`src/rtl/fetch_unit.sv`:
```
// Instruction-fetch stage with IF/ID pipeline register for a five-stage MIPS pipeline.
// Single-outstanding imem handshake; redirects issued during an in-flight request are deferred.
module fetch_unit #(
  parameter logic [31:0] RESET_PC = 32'h0000_0000
) (
  input  logic        clk,
  input  logic        rst,
  input  logic        pcSrc,
  input  logic        jORb,
  input  logic        pcWrite,
  input  logic        ifidWrite,
  input  logic        ifidFlush,
  output logic        imem_req,
  output logic [31:0] imem_addr,
  input  logic        imem_ack,
  input  logic [31:0] imem_rdata,
  output logic [31:0] ID_INS,
  output logic [31:0] ID_PC4,
  output logic        ID_valid
);

  typedef enum logic {StFetch, StHold} state_e;

  state_e      r_state, w_state_nxt;
  logic [31:0] r_pc, w_pc_nxt;
  logic [31:0] r_hbuf, w_hbuf_nxt;
  logic        r_kill, w_kill_nxt;
  logic [31:0] r_ptgt, w_ptgt_nxt;
  logic [31:0] r_id_ins, w_id_ins_nxt;
  logic [31:0] r_id_pc4, w_id_pc4_nxt;
  logic        r_id_valid, w_id_valid_nxt;

  logic [31:0] w_pc4;
  logic [31:0] w_br_tgt;
  logic [31:0] w_j_tgt;
  logic [31:0] w_target;
  logic        w_adv;

  assign w_pc4    = r_pc + 32'd4;
  assign w_br_tgt = r_id_pc4 + {{14{r_id_ins[15]}}, r_id_ins[15:0], 2'b00};
  assign w_j_tgt  = {r_id_pc4[31:28], r_id_ins[25:0], 2'b00};
  assign w_target = jORb ? w_br_tgt : w_j_tgt;
  assign w_adv    = pcWrite & ifidWrite;

  // Request is forced low combinationally while reset is held.
  assign imem_req  = (r_state == StFetch) & rst;
  assign imem_addr = r_pc;
  assign ID_INS    = r_id_ins;
  assign ID_PC4    = r_id_pc4;
  assign ID_valid  = r_id_valid;

  always_comb begin
    w_state_nxt    = r_state;
    w_pc_nxt       = r_pc;
    w_hbuf_nxt     = r_hbuf;
    w_kill_nxt     = r_kill;
    w_ptgt_nxt     = r_ptgt;
    w_id_ins_nxt   = r_id_ins;
    w_id_pc4_nxt   = r_id_pc4;
    w_id_valid_nxt = r_id_valid;

    unique case (r_state)
      StFetch: begin
        if (imem_ack) begin
          if (r_kill || pcSrc) begin
            w_pc_nxt   = pcSrc ? w_target : r_ptgt;
            w_kill_nxt = 1'b0;
          end else if (ifidFlush) begin
            // Word dropped; PC held so the same address is refetched.
            w_pc_nxt = r_pc;
          end else if (w_adv) begin
            w_id_ins_nxt   = imem_rdata;
            w_id_pc4_nxt   = w_pc4;
            w_id_valid_nxt = 1'b1;
            w_pc_nxt       = w_pc4;
          end else begin
            w_hbuf_nxt  = imem_rdata;
            w_state_nxt = StHold;
          end
        end else if (pcSrc) begin
          // Address must stay stable for the in-flight request; apply target after its ack.
          w_kill_nxt = 1'b1;
          w_ptgt_nxt = w_target;
        end
      end
      StHold: begin
        if (pcSrc) begin
          w_pc_nxt    = w_target;
          w_state_nxt = StFetch;
        end else if (ifidFlush) begin
          w_state_nxt = StFetch;
        end else if (w_adv) begin
          w_id_ins_nxt   = r_hbuf;
          w_id_pc4_nxt   = w_pc4;
          w_id_valid_nxt = 1'b1;
          w_pc_nxt       = w_pc4;
          w_state_nxt    = StFetch;
        end
      end
      default: w_state_nxt = StFetch;
    endcase

    if (ifidFlush) begin
      w_id_ins_nxt   = 32'h0;
      w_id_valid_nxt = 1'b0;
    end
  end

  always_ff @(posedge clk or negedge rst) begin
    if (!rst) begin
      r_state    <= StFetch;
      r_pc       <= RESET_PC;
      r_hbuf     <= 32'h0;
      r_kill     <= 1'b0;
      r_ptgt     <= 32'h0;
      r_id_ins   <= 32'h0;
      r_id_pc4   <= 32'h0;
      r_id_valid <= 1'b0;
    end else begin
      r_state    <= w_state_nxt;
      r_pc       <= w_pc_nxt;
      r_hbuf     <= w_hbuf_nxt;
      r_kill     <= w_kill_nxt;
      r_ptgt     <= w_ptgt_nxt;
      r_id_ins   <= w_id_ins_nxt;
      r_id_pc4   <= w_id_pc4_nxt;
      r_id_valid <= w_id_valid_nxt;
    end
  end

endmodule

```
`config.mk`:
```
export PLATFORM = ihp-sg13g2
export DESIGN_NAME = fetch_unit
export DESIGN_NICKNAME = d
export VERILOG_FILES = /design/src/rtl/fetch_unit.sv
export SDC_FILE = /design/constraint.sdc
export NUM_CORES = 1
export LEC_CHECK = 0
export BUFFER_PORTS_ARGS = -buffer_cell sg13g2_buf_2
export CORE_MARGIN = 20
export CORE_UTILIZATION = 40
export DETAILED_ROUTE_END_ITERATION = 10
export PLACE_DENSITY_LB_ADDON = 0.15
export SLEW_MARGIN = 20
export SYNTH_ARGS = -nofsm -noshare
export SYNTH_HDL_FRONTEND = slang
export SYNTH_SLANG_ARGS = --single-unit
```
`constraint.sdc`:
```
create_clock -name clk -period 2 [get_ports clk]
set_clock_uncertainty 0.05 [all_clocks]
set_input_delay 0.3 -clock clk [delete_from_list [all_inputs] [get_ports clk]]
set_output_delay 0.3 -clock clk [all_outputs]
set_load 0.02 [all_outputs]
```
==> metrics.cfg, run 1 <==
[critical_path]
cp_max_fo = 8
worst_ep_arrival_time_ns = 2.08
start_kind = flip-flop
crit_type = flip-flop to flip-flop
cp.required_ns = 2.19
crit_path_end_kind = flip-flop

[routing]
ant_nets = 0
via_count = 10500
vias_per_cell = 6.70
metal4_length_mm = 1.52
drt_iter0_markers = 580
wl_per_cell_um = 33.6
drt-metal2-wl_mm = 24.2
wirelength_mm = 52.7
drt-pass1-iter-count = 4
route.top_layer_used = Metal5
wl_metal3_mm = 26.8
drc_errors = 0

[logic_synthesis]
synth-simple-area-share_pct = 26.4
synth_ff_type = dfrbpq_1
synth_nets = 1362
synthXorXnorAreaFrac_pct = 4.40
synth.distinct_cells = 39
synthTopCellsByCount = dfrbpq_1 (163), nor2_1 (147), o21ai_1 (129), nand2_1 (128), buf_1 (80)
synth_compound_area_share_pct = 13.8
ys_ff_latch = 163
syn_area_per_cell_um2 = 15.0
muxShareOfSynthArea_pct = 6.70
yosys-top-cells-area = dfrbpq_1 (40%), mux2_1 (6.7%), o21ai_1 (5.9%), nor2_1 (5.4%), nand2_1 (4.7%)
ys_warn_count = 1
synth_most_common_cell = dfrbpq_1
synth_seq_area_share_pct = 40.4
netlist_instances = 1322
yosys.area.top_type = dfrbpq_1
syn_area_um2 = 19800
synth_comb_area_leader = simple AND/OR/NAND/NOR gates
synth_top_area_share_pct = 40.4

[finish]
syn_to_final_growth_pct = 14.2
final_util_pct = 46.4
regArea_um2 = 7990
nets = 1607
multi_input_area_um2 = 10100
drive_gt1_share_pct = 14.2
nFillCells = 2999
finish.instance_area_um2 = 22600
antenna_cells = 0

[timing]
setup_violations = 0
drv_fanout = 1
fin_crit_sh_pct = 94.7
hold_ws_ns = 0.0606
slew_viol_final = 0
grt_setup_unrepaired = no
worstMarginPinSlew_ns = 0.381
max_freq_ghz = 0.528
max_slew_margin_pct = 84.8
fin_tns_setup_ns = 0
hold_viol = 0
min_period_ns = 1.89

[clock_network]
cts_root_buf = buf_8
cts_hold_buf = 0
clk_path_buf_depth = 3
clk_pin_slew_ns = 0.03
numCtsBuffers = 49
clk-insertion-delay-late_ns = 0.38
cts_tree = built
cts_sinks = 163
h-tree-depth = 5

[placement]
io_buffers = 137
placed_cell_area_um2 = 21000
dp_hpwl_mm = 41.7
place_congestion = 0.528

[global_routing]
grt_max_degree = 17
gr-usage-all-layers_pct = 9.95
antenna_found_initial = 0
grt_pass1_wl_mm = 78.0
overflow = 0
grt_pass1_vias = 10700

[die]
taps = 0
die_w_um = 262
rows = 58
coreArea_um2 = 48600
die_h_um = 262
die-area_um2 = 68800
io_pins = 138
start_util_pct = 40.7

[outcome]
violations = max-fanout violations
status = complete, but fails checks

[power]
vdd_drop_max_v = 0.0174
pwr_density_cell_nw_per_um2 = 458
total_leakage_power_uw = 1.73
p_total_uw = 10300

[worst_hold_path]
hold_path_class = input port to flip-flop

[job]
drv_cap = 0

logic make-up after synthesis:
kind of cell           after synthesis
flip-flops                         163
XOR/XNOR                            60
AO/OA/AOI/OAI                      270
multiplexers                        73
buffers and inverters              175
AND/OR/NAND/NOR                    581
final timing paths:
| kind | slack (ns) | depth (start not counted) | end | startpoint |
|---|---|---|---|---|
| max in group asynchronous | 1.08 | 4 | ID_PC4[1]$_DFFE_PN0P_ | rst |
| setup / recovery | 0.11 | 10 | imem_addr[28]$_DFFE_PN0P_ | ID_INS[9]$_DFFE_PN0P_ |
| setup reg to reg | 0.11 | 10 | imem_addr[28]$_DFFE_PN0P_ | ID_INS[9]$_DFFE_PN0P_ |
| hold reg to reg | 0.24 | 2 | r_ptgt[4]$_DFFE_PN0P_ | r_ptgt[4]$_DFFE_PN0P_ |
| min in group asynchronous | 0.27 | 2 | ID_INS[24]$_DFFE_PN0P_ | rst |
| hold / removal | 0.06 | 2 | r_state$_DFF_PN0_ | ifidFlush |
layout make-up:
class / count / share of cell area, %
inverter: 39 / 0.964
clock buffer: 49 / 6.66
clock inverter: 3 / 0.0723
sequential: 163 / 35.4
multi-input combinational: 984 / 45.0
timing repair buffer: 330 / 12.0
timing repair:
| item | 4_1_cts | 5_1_grt |
|---|---|---|
| setup buffers | 0 | 4 |
| gates resized for setup | 0 | 1 |
| setup endpoints to repair | 0 | 6 |
metal layers:
layer	vias up	GRT usage (%)
Metal1	5224	-
Metal2	5050	21.6
Metal3	234	18.2
Metal4	4	0.151
Metal5	-	0.0800
state kept, by name, indices dropped and copies added (netlist names):
signal	count
r_kill	1
ID_PC4	32
r_hbuf	32
ID_INS	32
ID_valid	1
r_state	1
imem_addr	32
r_ptgt	32
critical path, stage by stage, from the launching register on:
cell and delay [ns]:
dfrbpq_1 0.22, buf_1 0.17, nand3_1 0.07, nand4_1 0.14, nor4_1 0.21, a221oi_1 0.14, buf_2 0.16, o21ai_1 0.19
mux2_1 0.25, nand3b_1 0.07, nand4_1 0.10
placed cells by master, fill, tap and decap left out, types with 4 or more instances in the layout:
cell / instances
a21o_1: 26
a21oi_1: 60
a221oi_1: 23
a22oi_1: 31
and2_1: 24
and3_1: 19
and4_1: 11
buf_1: 172
buf_16: 16
buf_2: 154
buf_4: 4
buf_8: 33
dfrbpq_1: 163
inv_1: 41
mux2_1: 73
nand2_1: 128
nand2b_1: 12
nand3_1: 50
nand3b_1: 15
nand4_1: 27
nor2_1: 147
nor2b_1: 10
nor3_1: 66
nor4_1: 21
o21ai_1: 129
or2_1: 17
or3_1: 8
or4_1: 12
xnor2_1: 35
xor2_1: 25
per-stage QoR:
stage | cells | worst slack, ns
after global placement | 1512 | 0.116
after global routing | 1568 | 0.0114
after CTS | 1564 | 0.0620
after detailed placement | 1512 | 0.0732
final | 1568 | 0.106
after floorplan | 1322 | 0.171
report_power, final:
group / switching, µW / internal [µW]
clock: 1160 / 2380
combinational: 866 / 590
sequential: 305 / 5050
Note: power is estimated with default switching activity, not from simulation.
==> inputs of run 2 (changes only) <==
==> constraint.sdc (replaced) <==
create_clock -name clk -period 2 [get_ports clk]
set_clock_uncertainty 0.05 [all_clocks]
set_input_delay 0.2 -clock clk [delete_from_list [all_inputs] [get_ports clk]]
set_output_delay 0.2 -clock clk [all_outputs]
set_load 0.02 [all_outputs]
==> run 2 against run 1 <==
- the flow still finishes with violations (max-fanout violations)
- hold slack better by 0.071 ns
- maximum frequency hardly changed
- sequential power hardly changed
- global-route usage is 0.060 points higher
- sequential share of layout area is 0.85 points lower
- register-to-register slack hardly changed
- first-iteration DRC count is 2.8% higher
- worst setup slack worse by 0.00099 ns
- die area stayed put
- critical endpoint is now imem_addr[24]$_DFFE_PN0P_
- largest power group unchanged
==> metrics.cfg, run 2 (synthesis gave the netlist of run 1 again) <==
[outcome]
status = complete, but fails checks  ; unchanged
violations = max-fanout violations  ; unchanged

[placement]
place_congestion = 0.525  ; was 0.528
dp_hpwl_mm = 41.9  ; was 41.7 mm
placed_cells = 1514  ; was 1512
io_buffers = 137  ; unchanged

[critical_path]
start_kind = flip-flop  ; unchanged
crit_path_end_kind = flip-flop  ; unchanged
crit_type = flip-flop to flip-flop  ; unchanged
cp.required_ns = 2.19  ; about the same
worst_ep_arrival_time_ns = 2.08  ; about the same
cp_max_fo = 8  ; unchanged

[job]
drv_cap = 0  ; unchanged

[global_routing]
overflow = 0  ; unchanged
grt_max_degree = 17  ; unchanged
grt_pass1_vias = 10800  ; was 10.7k
antenna_found_initial = 0  ; unchanged
grt_pass1_wl_mm = 78.8  ; was 78.0 mm
gr-usage-all-layers_pct = 10.0  ; was 9.95%

[finish]
drive_gt1_share_pct = 14.0  ; was 14.2%
layout_common_cells = buf_1 (175), dfrbpq_1 (163), buf_2 (153)  ; was buf_1 (172), dfrbpq_1 (163), buf_2 (154)
syn_to_final_growth_pct = 17.0  ; was 14.2%
instances_no_fill = 1602  ; was 1568
nFillCells = 2954  ; was 2999
nets = 1641  ; was 1607
mostFrequentLayoutCell = buf_1  ; unchanged
antenna_cells = 0  ; unchanged

[power]
total_leakage_power_uw = 1.71  ; was 1.73 µW
pwr_density_cell_nw_per_um2 = 448  ; was 458 nW/µm²
vdd_drop_max_v = 0.0129  ; was 0.0174 V

[clock_network]
h-tree-depth = 5  ; unchanged
cts_sinks = 163  ; unchanged
cts_root_buf = buf_8  ; unchanged
clk_path_buf_depth = 3  ; unchanged
cts_tree = built  ; unchanged
numCtsBuffers = 49  ; unchanged
clk_pin_slew_ns = 0.03  ; about the same
clk-insertion-delay-late_ns = 0.37  ; was 0.38 ns

[die]
rows = 58  ; unchanged
die-area_um2 = 68800  ; unchanged
taps = 0  ; unchanged
coreArea_um2 = 48600  ; unchanged
die_w_um = 262  ; unchanged
start_util_pct = 40.7  ; unchanged
die_h_um = 262  ; unchanged
io_pins = 138  ; unchanged

[routing]
ant_nets = 0  ; unchanged
drt_iter0_markers = 596  ; was 580
drc_errors = 0  ; unchanged
wl_per_cell_um = 33.0  ; was 33.6 µm
via_count = 10600  ; was 10.5k
vias_per_cell = 6.64  ; was 6.70
wirelength_mm = 52.8  ; was 52.7 mm
drt-pass1-iter-count = 5  ; was 4

[timing]
fin_tns_setup_ns = 0  ; unchanged
grt_setup_unrepaired = no  ; unchanged
drv_fanout = 1  ; unchanged
max_freq_ghz = 0.528  ; about the same
hold_viol = 0  ; unchanged
setup_violations = 0  ; unchanged
slew_viol_final = 0  ; unchanged
worstMarginPinSlew_ns = 0.416  ; was 0.381 ns
min_period_ns = 1.90  ; was 1.89 ns
max_slew_margin_pct = 83.4  ; was 84.8%
fin_crit_sh_pct = 94.8  ; was 94.7%

[worst_hold_path]
hold_path_class = input port to flip-flop  ; unchanged

-- run 2: cell types whose count changed in the layout (fill, tap and decap cells not counted), sizes merged --
| cell | before | now |
|---|---|---|
| buf | 379 | 380 |
| dlygate4sd3 | 0 | 33 |
-- run 2: final timing paths --
check                      slack, ns             startpoint  cells past startpoint                   endpoint
max                             0.10  ID_INS[9]$_DFFE_PN0P_                      9  imem_addr[24]$_DFFE_PN0P_
min                             0.13                  pcSrc                      4  imem_addr[31]$_DFFE_PN0P_
max reg2reg                     0.10  ID_INS[9]$_DFFE_PN0P_                      9  imem_addr[24]$_DFFE_PN0P_
min reg2reg                     0.23  r_ptgt[3]$_DFFE_PN0P_                      2      r_ptgt[3]$_DFFE_PN0P_
max in group asynchronous       1.18                    rst                      4     r_ptgt[31]$_DFFE_PN0P_
min in group asynchronous       0.19                    rst                      2     r_ptgt[20]$_DFFE_PN0P_
-- run 2: area by class of cell --
type	count	area [µm²]	share of cell area [%]
Sequential cell	163	7990	34.5
Multi-Input combinational cell	984	10200	44.0
Timing Repair Buffer	364	3240	14.0
Clock buffer	49	1500	6.50
Inverter	39	218	0.941
Clock inverter	3	16.3	0.0706
-- run 2: report_power, final --
part / switching [µW] / internal, µW
clock: 1140 / 2380
sequential: 298 / 5050
combinational: 872 / 625
-- run 2: metal layers --
| metal | share of wire (%) | wire length [µm] | up-vias | track usage, % |
|---|---|---|---|---|
| Metal1 | - | - | 5284 | - |
| Metal2 | 47 | 24700 | 5078 | 22.7 |
| Metal4 | 2.9 | 1530 | 0 | 0 |
| Metal3 | 50 | 26600 | 276 | 17.8 |
| Metal5 | 0 | 0 | - | 0 |
-- run 2: timing repair --
action	CTS	global route
endpoints found under the hold margin	33	0
setup buffers	0	3
endpoints found under the setup margin	0	15
hold buffers	33	0
gates resized for setup	0	5
-- run 2: per-stage QoR --
stage | total power (µW) | setup slack, ns | area (µm²) | util [%] | hold WS, ns
2_1_floorplan | 6280 | 0.171 | 19800 | - | 0.212
3_3_place_gp | 6830 | 0.112 | 21000 | 43.2 | 0.222
3_5_place_dp | 6830 | 0.0784 | 21000 | 43.2 | 0.229
5_1_grt | 10700 | 0.00468 | 23100 | 47.6 | 0.123
4_1_cts | 10400 | 0.0491 | 23100 | 47.5 | 0.106
6_report | 10400 | 0.105 | 23100 | 47.6 | 0.131
-- run 2: worst max-delay path, stage by stage, from the launching register on --
cell	delay (ns)
dfrbpq_1	0.25
nand2_1	0.13
nand4_1	0.19
nor4_1	0.24
a221oi_1	0.15
buf_2	0.16
nor3_2	0.14
a22oi_1	0.18
mux2_1	0.18
nand4_1	0.10
==> inputs of run 3 (changes only) <==
==> constraint.sdc (replaced) <==
create_clock -name clk -period 2.14 [get_ports clk]
set_clock_uncertainty 0.05 [all_clocks]
set_input_delay 0.214 -clock clk [delete_from_list [all_inputs] [get_ports clk]]
set_output_delay 0.214 -clock clk [all_outputs]
set_load 0.02 [all_outputs]
==> run 3 against run 2 <==
- the flow still finishes with violations (max-fanout violations)
- first-iteration DRC count is 19% lower
- via count fell by 0.85%
- global-route usage is 0.051 points lower
- critical path depth increased by 1
- core utilization is 0.21 points lower
- critical endpoint is now imem_addr[28]$_DFFE_PN0P_
- non-clock buffer count down 10
- sequential cell count stayed put
- count of clock-buffer cells in the layout did not move
- sequential share of layout area is 0.15 points higher
==> metrics.cfg, run 3 (synthesis gave the netlist of run 1 again) <==
[routing]
drt-pass1-iter-count = 4  ; was 5
vias_per_cell = 6.63  ; was 6.64
ant_nets = 0  ; unchanged
wl_per_cell_um = 32.9  ; was 33.0 µm
drt_iter0_markers = 483  ; was 596
wirelength_mm = 52.4  ; was 52.8 mm
drt-metal2-wl_mm = 24.5  ; was 24.7 mm
metal4_length_mm = 1.47  ; was 1.53 mm
via_count = 10500  ; was 10.6k
wl_metal3_mm = 26.5  ; was 26.6 mm
drc_errors = 0  ; unchanged

[finish]
nFillCells = 2978  ; was 2954
finish.instance_area_um2 = 23000  ; was 23100 µm²
nets = 1631  ; was 1641
layout_common_cells = buf_1 (168), dfrbpq_1 (163), buf_2 (152)  ; was buf_1 (175), dfrbpq_1 (163), buf_2 (153)
regArea_um2 = 7990  ; unchanged
antenna_cells = 0  ; unchanged
multi_input_area_um2 = 10200  ; about the same
syn_to_final_growth_pct = 16.5  ; was 17.0%
drive_gt1_share_pct = 13.7  ; was 14.0%
mostFrequentLayoutCell = buf_1  ; unchanged
instances_no_fill = 1592  ; was 1602

[worst_hold_path]
hold_path_class = input port to asynchronous set/reset pin  ; was input port to flip-flop

[timing]
hold_ws_ns = 0.0311  ; was 0.131 ns
max_slew_margin_pct = 85.5  ; was 83.4%
setup_violations = 0  ; unchanged
grt_setup_unrepaired = yes  ; was no
drv_fanout = 1  ; unchanged
max_freq_ghz = 0.507  ; was 0.528 GHz
fin_crit_sh_pct = 92.2  ; was 94.8%
min_period_ns = 1.97  ; was 1.90 ns
fin_ws_ns = 0.167  ; was 0.105 ns
hold_viol = 0  ; unchanged
slew_viol_final = 0  ; unchanged
worstMarginPinSlew_ns = 0.363  ; was 0.416 ns

[critical_path]
slowest_delay_ns = 0.26  ; was 0.25 ns
crit_family = simple AND/OR/NAND/NOR gates  ; unchanged
crit_type = flip-flop to flip-flop  ; unchanged
r2r_setup_slack_ns = 0.17  ; was 0.10 ns
cp_max_fo = 8  ; unchanged
timing.rr.end = imem_addr[28]$_DFFE_PN0P_  ; was imem_addr[24]$_DFFE_PN0P_
cp.required_ns = 2.34  ; was 2.19 ns
crit_path_end_kind = flip-flop  ; unchanged
cp_cell_sequence = buf_1 > nand2_1 > nand4_1 > nor4_1 > a221oi_1 > buf_2 > o21ai_1 > mux2_1 > nand3b_1 > nand4_1  ; was nand2_1 > nand4_1 > nor4_1 > a221oi_1 > buf_2 > nor3_2 > a22oi_1 > mux2_1 > nand4_1
r2r_cells = 10  ; was 9
r2r_start = ID_INS[9]$_DFFE_PN0P_  ; unchanged
start_kind = flip-flop  ; unchanged
critPathBufInv = 2  ; was 1
cpMaxStageDelayCell = mux2_1  ; was dfrbpq_1
crit_top_cell = nand4_1  ; unchanged
worst_ep_arrival_time_ns = 2.18  ; was 2.08 ns

[clock_network]
clk-insertion-delay-late_ns = 0.38  ; was 0.37 ns
clk_path_buf_depth = 3  ; unchanged
h-tree-depth = 5  ; unchanged
clk_pin_slew_ns = 0.03  ; about the same
numCtsBuffers = 49  ; unchanged
cts_tree = built  ; unchanged
cts_sinks = 163  ; unchanged
cts_root_buf = buf_8  ; unchanged

[placement]
placed_cell_area_um2 = 20900  ; was 21000 µm²
placed_cells = 1506  ; was 1514
place_congestion = 0.534  ; was 0.525
io_buffers = 137  ; unchanged
preCtsSetupSlack_ns = 0.130  ; was 0.0784 ns
dp_hpwl_mm = 41.9  ; about the same

[global_routing]
overflow = 0  ; unchanged
grt_pass1_wl_mm = 78.6  ; was 78.8 mm
grt_max_degree = 17  ; unchanged
grt_pass1_vias = 11000  ; was 10.8k
antenna_found_initial = 0  ; unchanged
gr-usage-all-layers_pct = 9.96  ; was 10.0%

[die]
taps = 0  ; unchanged
io_pins = 138  ; unchanged
die_w_um = 262  ; unchanged
die_h_um = 262  ; unchanged
rows = 58  ; unchanged
die-area_um2 = 68800  ; unchanged
start_util_pct = 40.7  ; unchanged
coreArea_um2 = 48600  ; unchanged

[power]
pwr_density_cell_nw_per_um2 = 421  ; was 448 nW/µm²
clkPwrFrac_pct = 34.0  ; was 33.9%
p_total_uw = 9690  ; was 10400 µW
cellInternalPower_uw = 7530  ; was 8050 µW
vdd_drop_max_v = 0.00559  ; was 0.0129 V
power_frac_comb_pct = 14.3  ; was 14.4%
p_switching_uw = 2160  ; was 2310 µW
total_leakage_power_uw = 1.72  ; was 1.71 µW
power_switching_share_pct = 22.3  ; about the same
pwr-share-seq_pct = 51.8  ; was 51.6%

[outcome]
status = complete, but fails checks  ; unchanged
violations = max-fanout violations  ; unchanged

[job]
drv_cap = 0  ; unchanged

==> run 3: changes by cell type in the layout (fill, tap and decap cells not counted) <==
cell and change:
a21o_1 +1, a21o_2 -1, buf_1 -7, buf_2 -1
buf_4 -3, dlygate4sd3_1 +1, mux2_1 +1, mux2_2 -1
nor4_1 +1, nor4_2 -1
==> run 3: layer usage <==
| metal | share of wire (%) | global-route usage, % |
|---|---|---|
| Metal3 | 51 | 18.1 |
| Metal4 | 2.8 | 0.0629 |
| Metal5 | 0.0095 | 0 |
| Metal2 | 47 | 22.0 |
==> run 3: how the worst max path moves through the flow <==
stage | from | endpoint | slack [ns] | depth (start not counted)
6_report | ID_INS[9]$_DFFE_PN0P_ | imem_addr[28]$_DFFE_PN0P_ | 0.17 | 10
5_1_grt | ID_INS[9]$_DFFE_PN0P_ | imem_addr[28]$_DFFE_PN0P_ | -0.0003 | 10
4_1_cts | ID_INS[10]$_DFFE_PN0P_ | imem_addr[30]$_DFFE_PN0P_ | 0.11 | 10
3_5_place_dp | ID_INS[10]$_DFFE_PN0P_ | imem_addr[30]$_DFFE_PN0P_ | 0.13 | 10
3_3_place_gp | ID_INS[9]$_DFFE_PN0P_ | imem_addr[28]$_DFFE_PN0P_ | 0.1 | 10
2_1_floorplan | ID_INS[8]$_DFFE_PN0P_ | imem_addr[31]$_DFFE_PN0P_ | 0.31 | 14
==> run 3: final cells by class <==
class	count	area share, %
Timing Repair Buffer	354	13.7
Clock inverter	3	0.0709
Sequential cell	163	34.7
Multi-Input combinational cell	984	44.1
Inverter	39	0.945
Clock buffer	49	6.53
==> run 3: power groups by stage <==
stage          Sequential [µW]  Combinational, µW  Clock, µW
6_report                  5020               1380       3290
5_1_grt                   5060               1520       3440
4_1_cts                   5020               1390       3310
3_5_place_dp              5050               1340          0
3_3_place_gp              5040               1340          0
2_1_floorplan             5020                846          0
==> run 3: worst reg2reg max path: stages, from the launching register on <==
cell and delay [ns]:
dfrbpq_1 0.22, buf_1 0.16, nand2_1 0.12, nand4_1 0.17, nor4_1 0.23, a221oi_1 0.16, buf_2 0.15, o21ai_1 0.16
mux2_1 0.26, nand3b_1 0.07, nand4_1 0.10
==> run 3: through the flow <==
stage | TNS [ns] | utilization [%]
after global routing | -0.000280 | 47.4
after global placement | 0 | 43.1
after CTS | 0 | 47.4
after detailed placement | 0 | 43.1
after floorplan | 0 | -
final | 0 | 47.4
==> run 3: repair_timing <==
item                                    CTS  global route
hold endpoints to repair                 34             0
hold buffers                             34             0
resized for setup                         0             1
setup buffers                             0             0
endpoints found under the setup margin    0             4
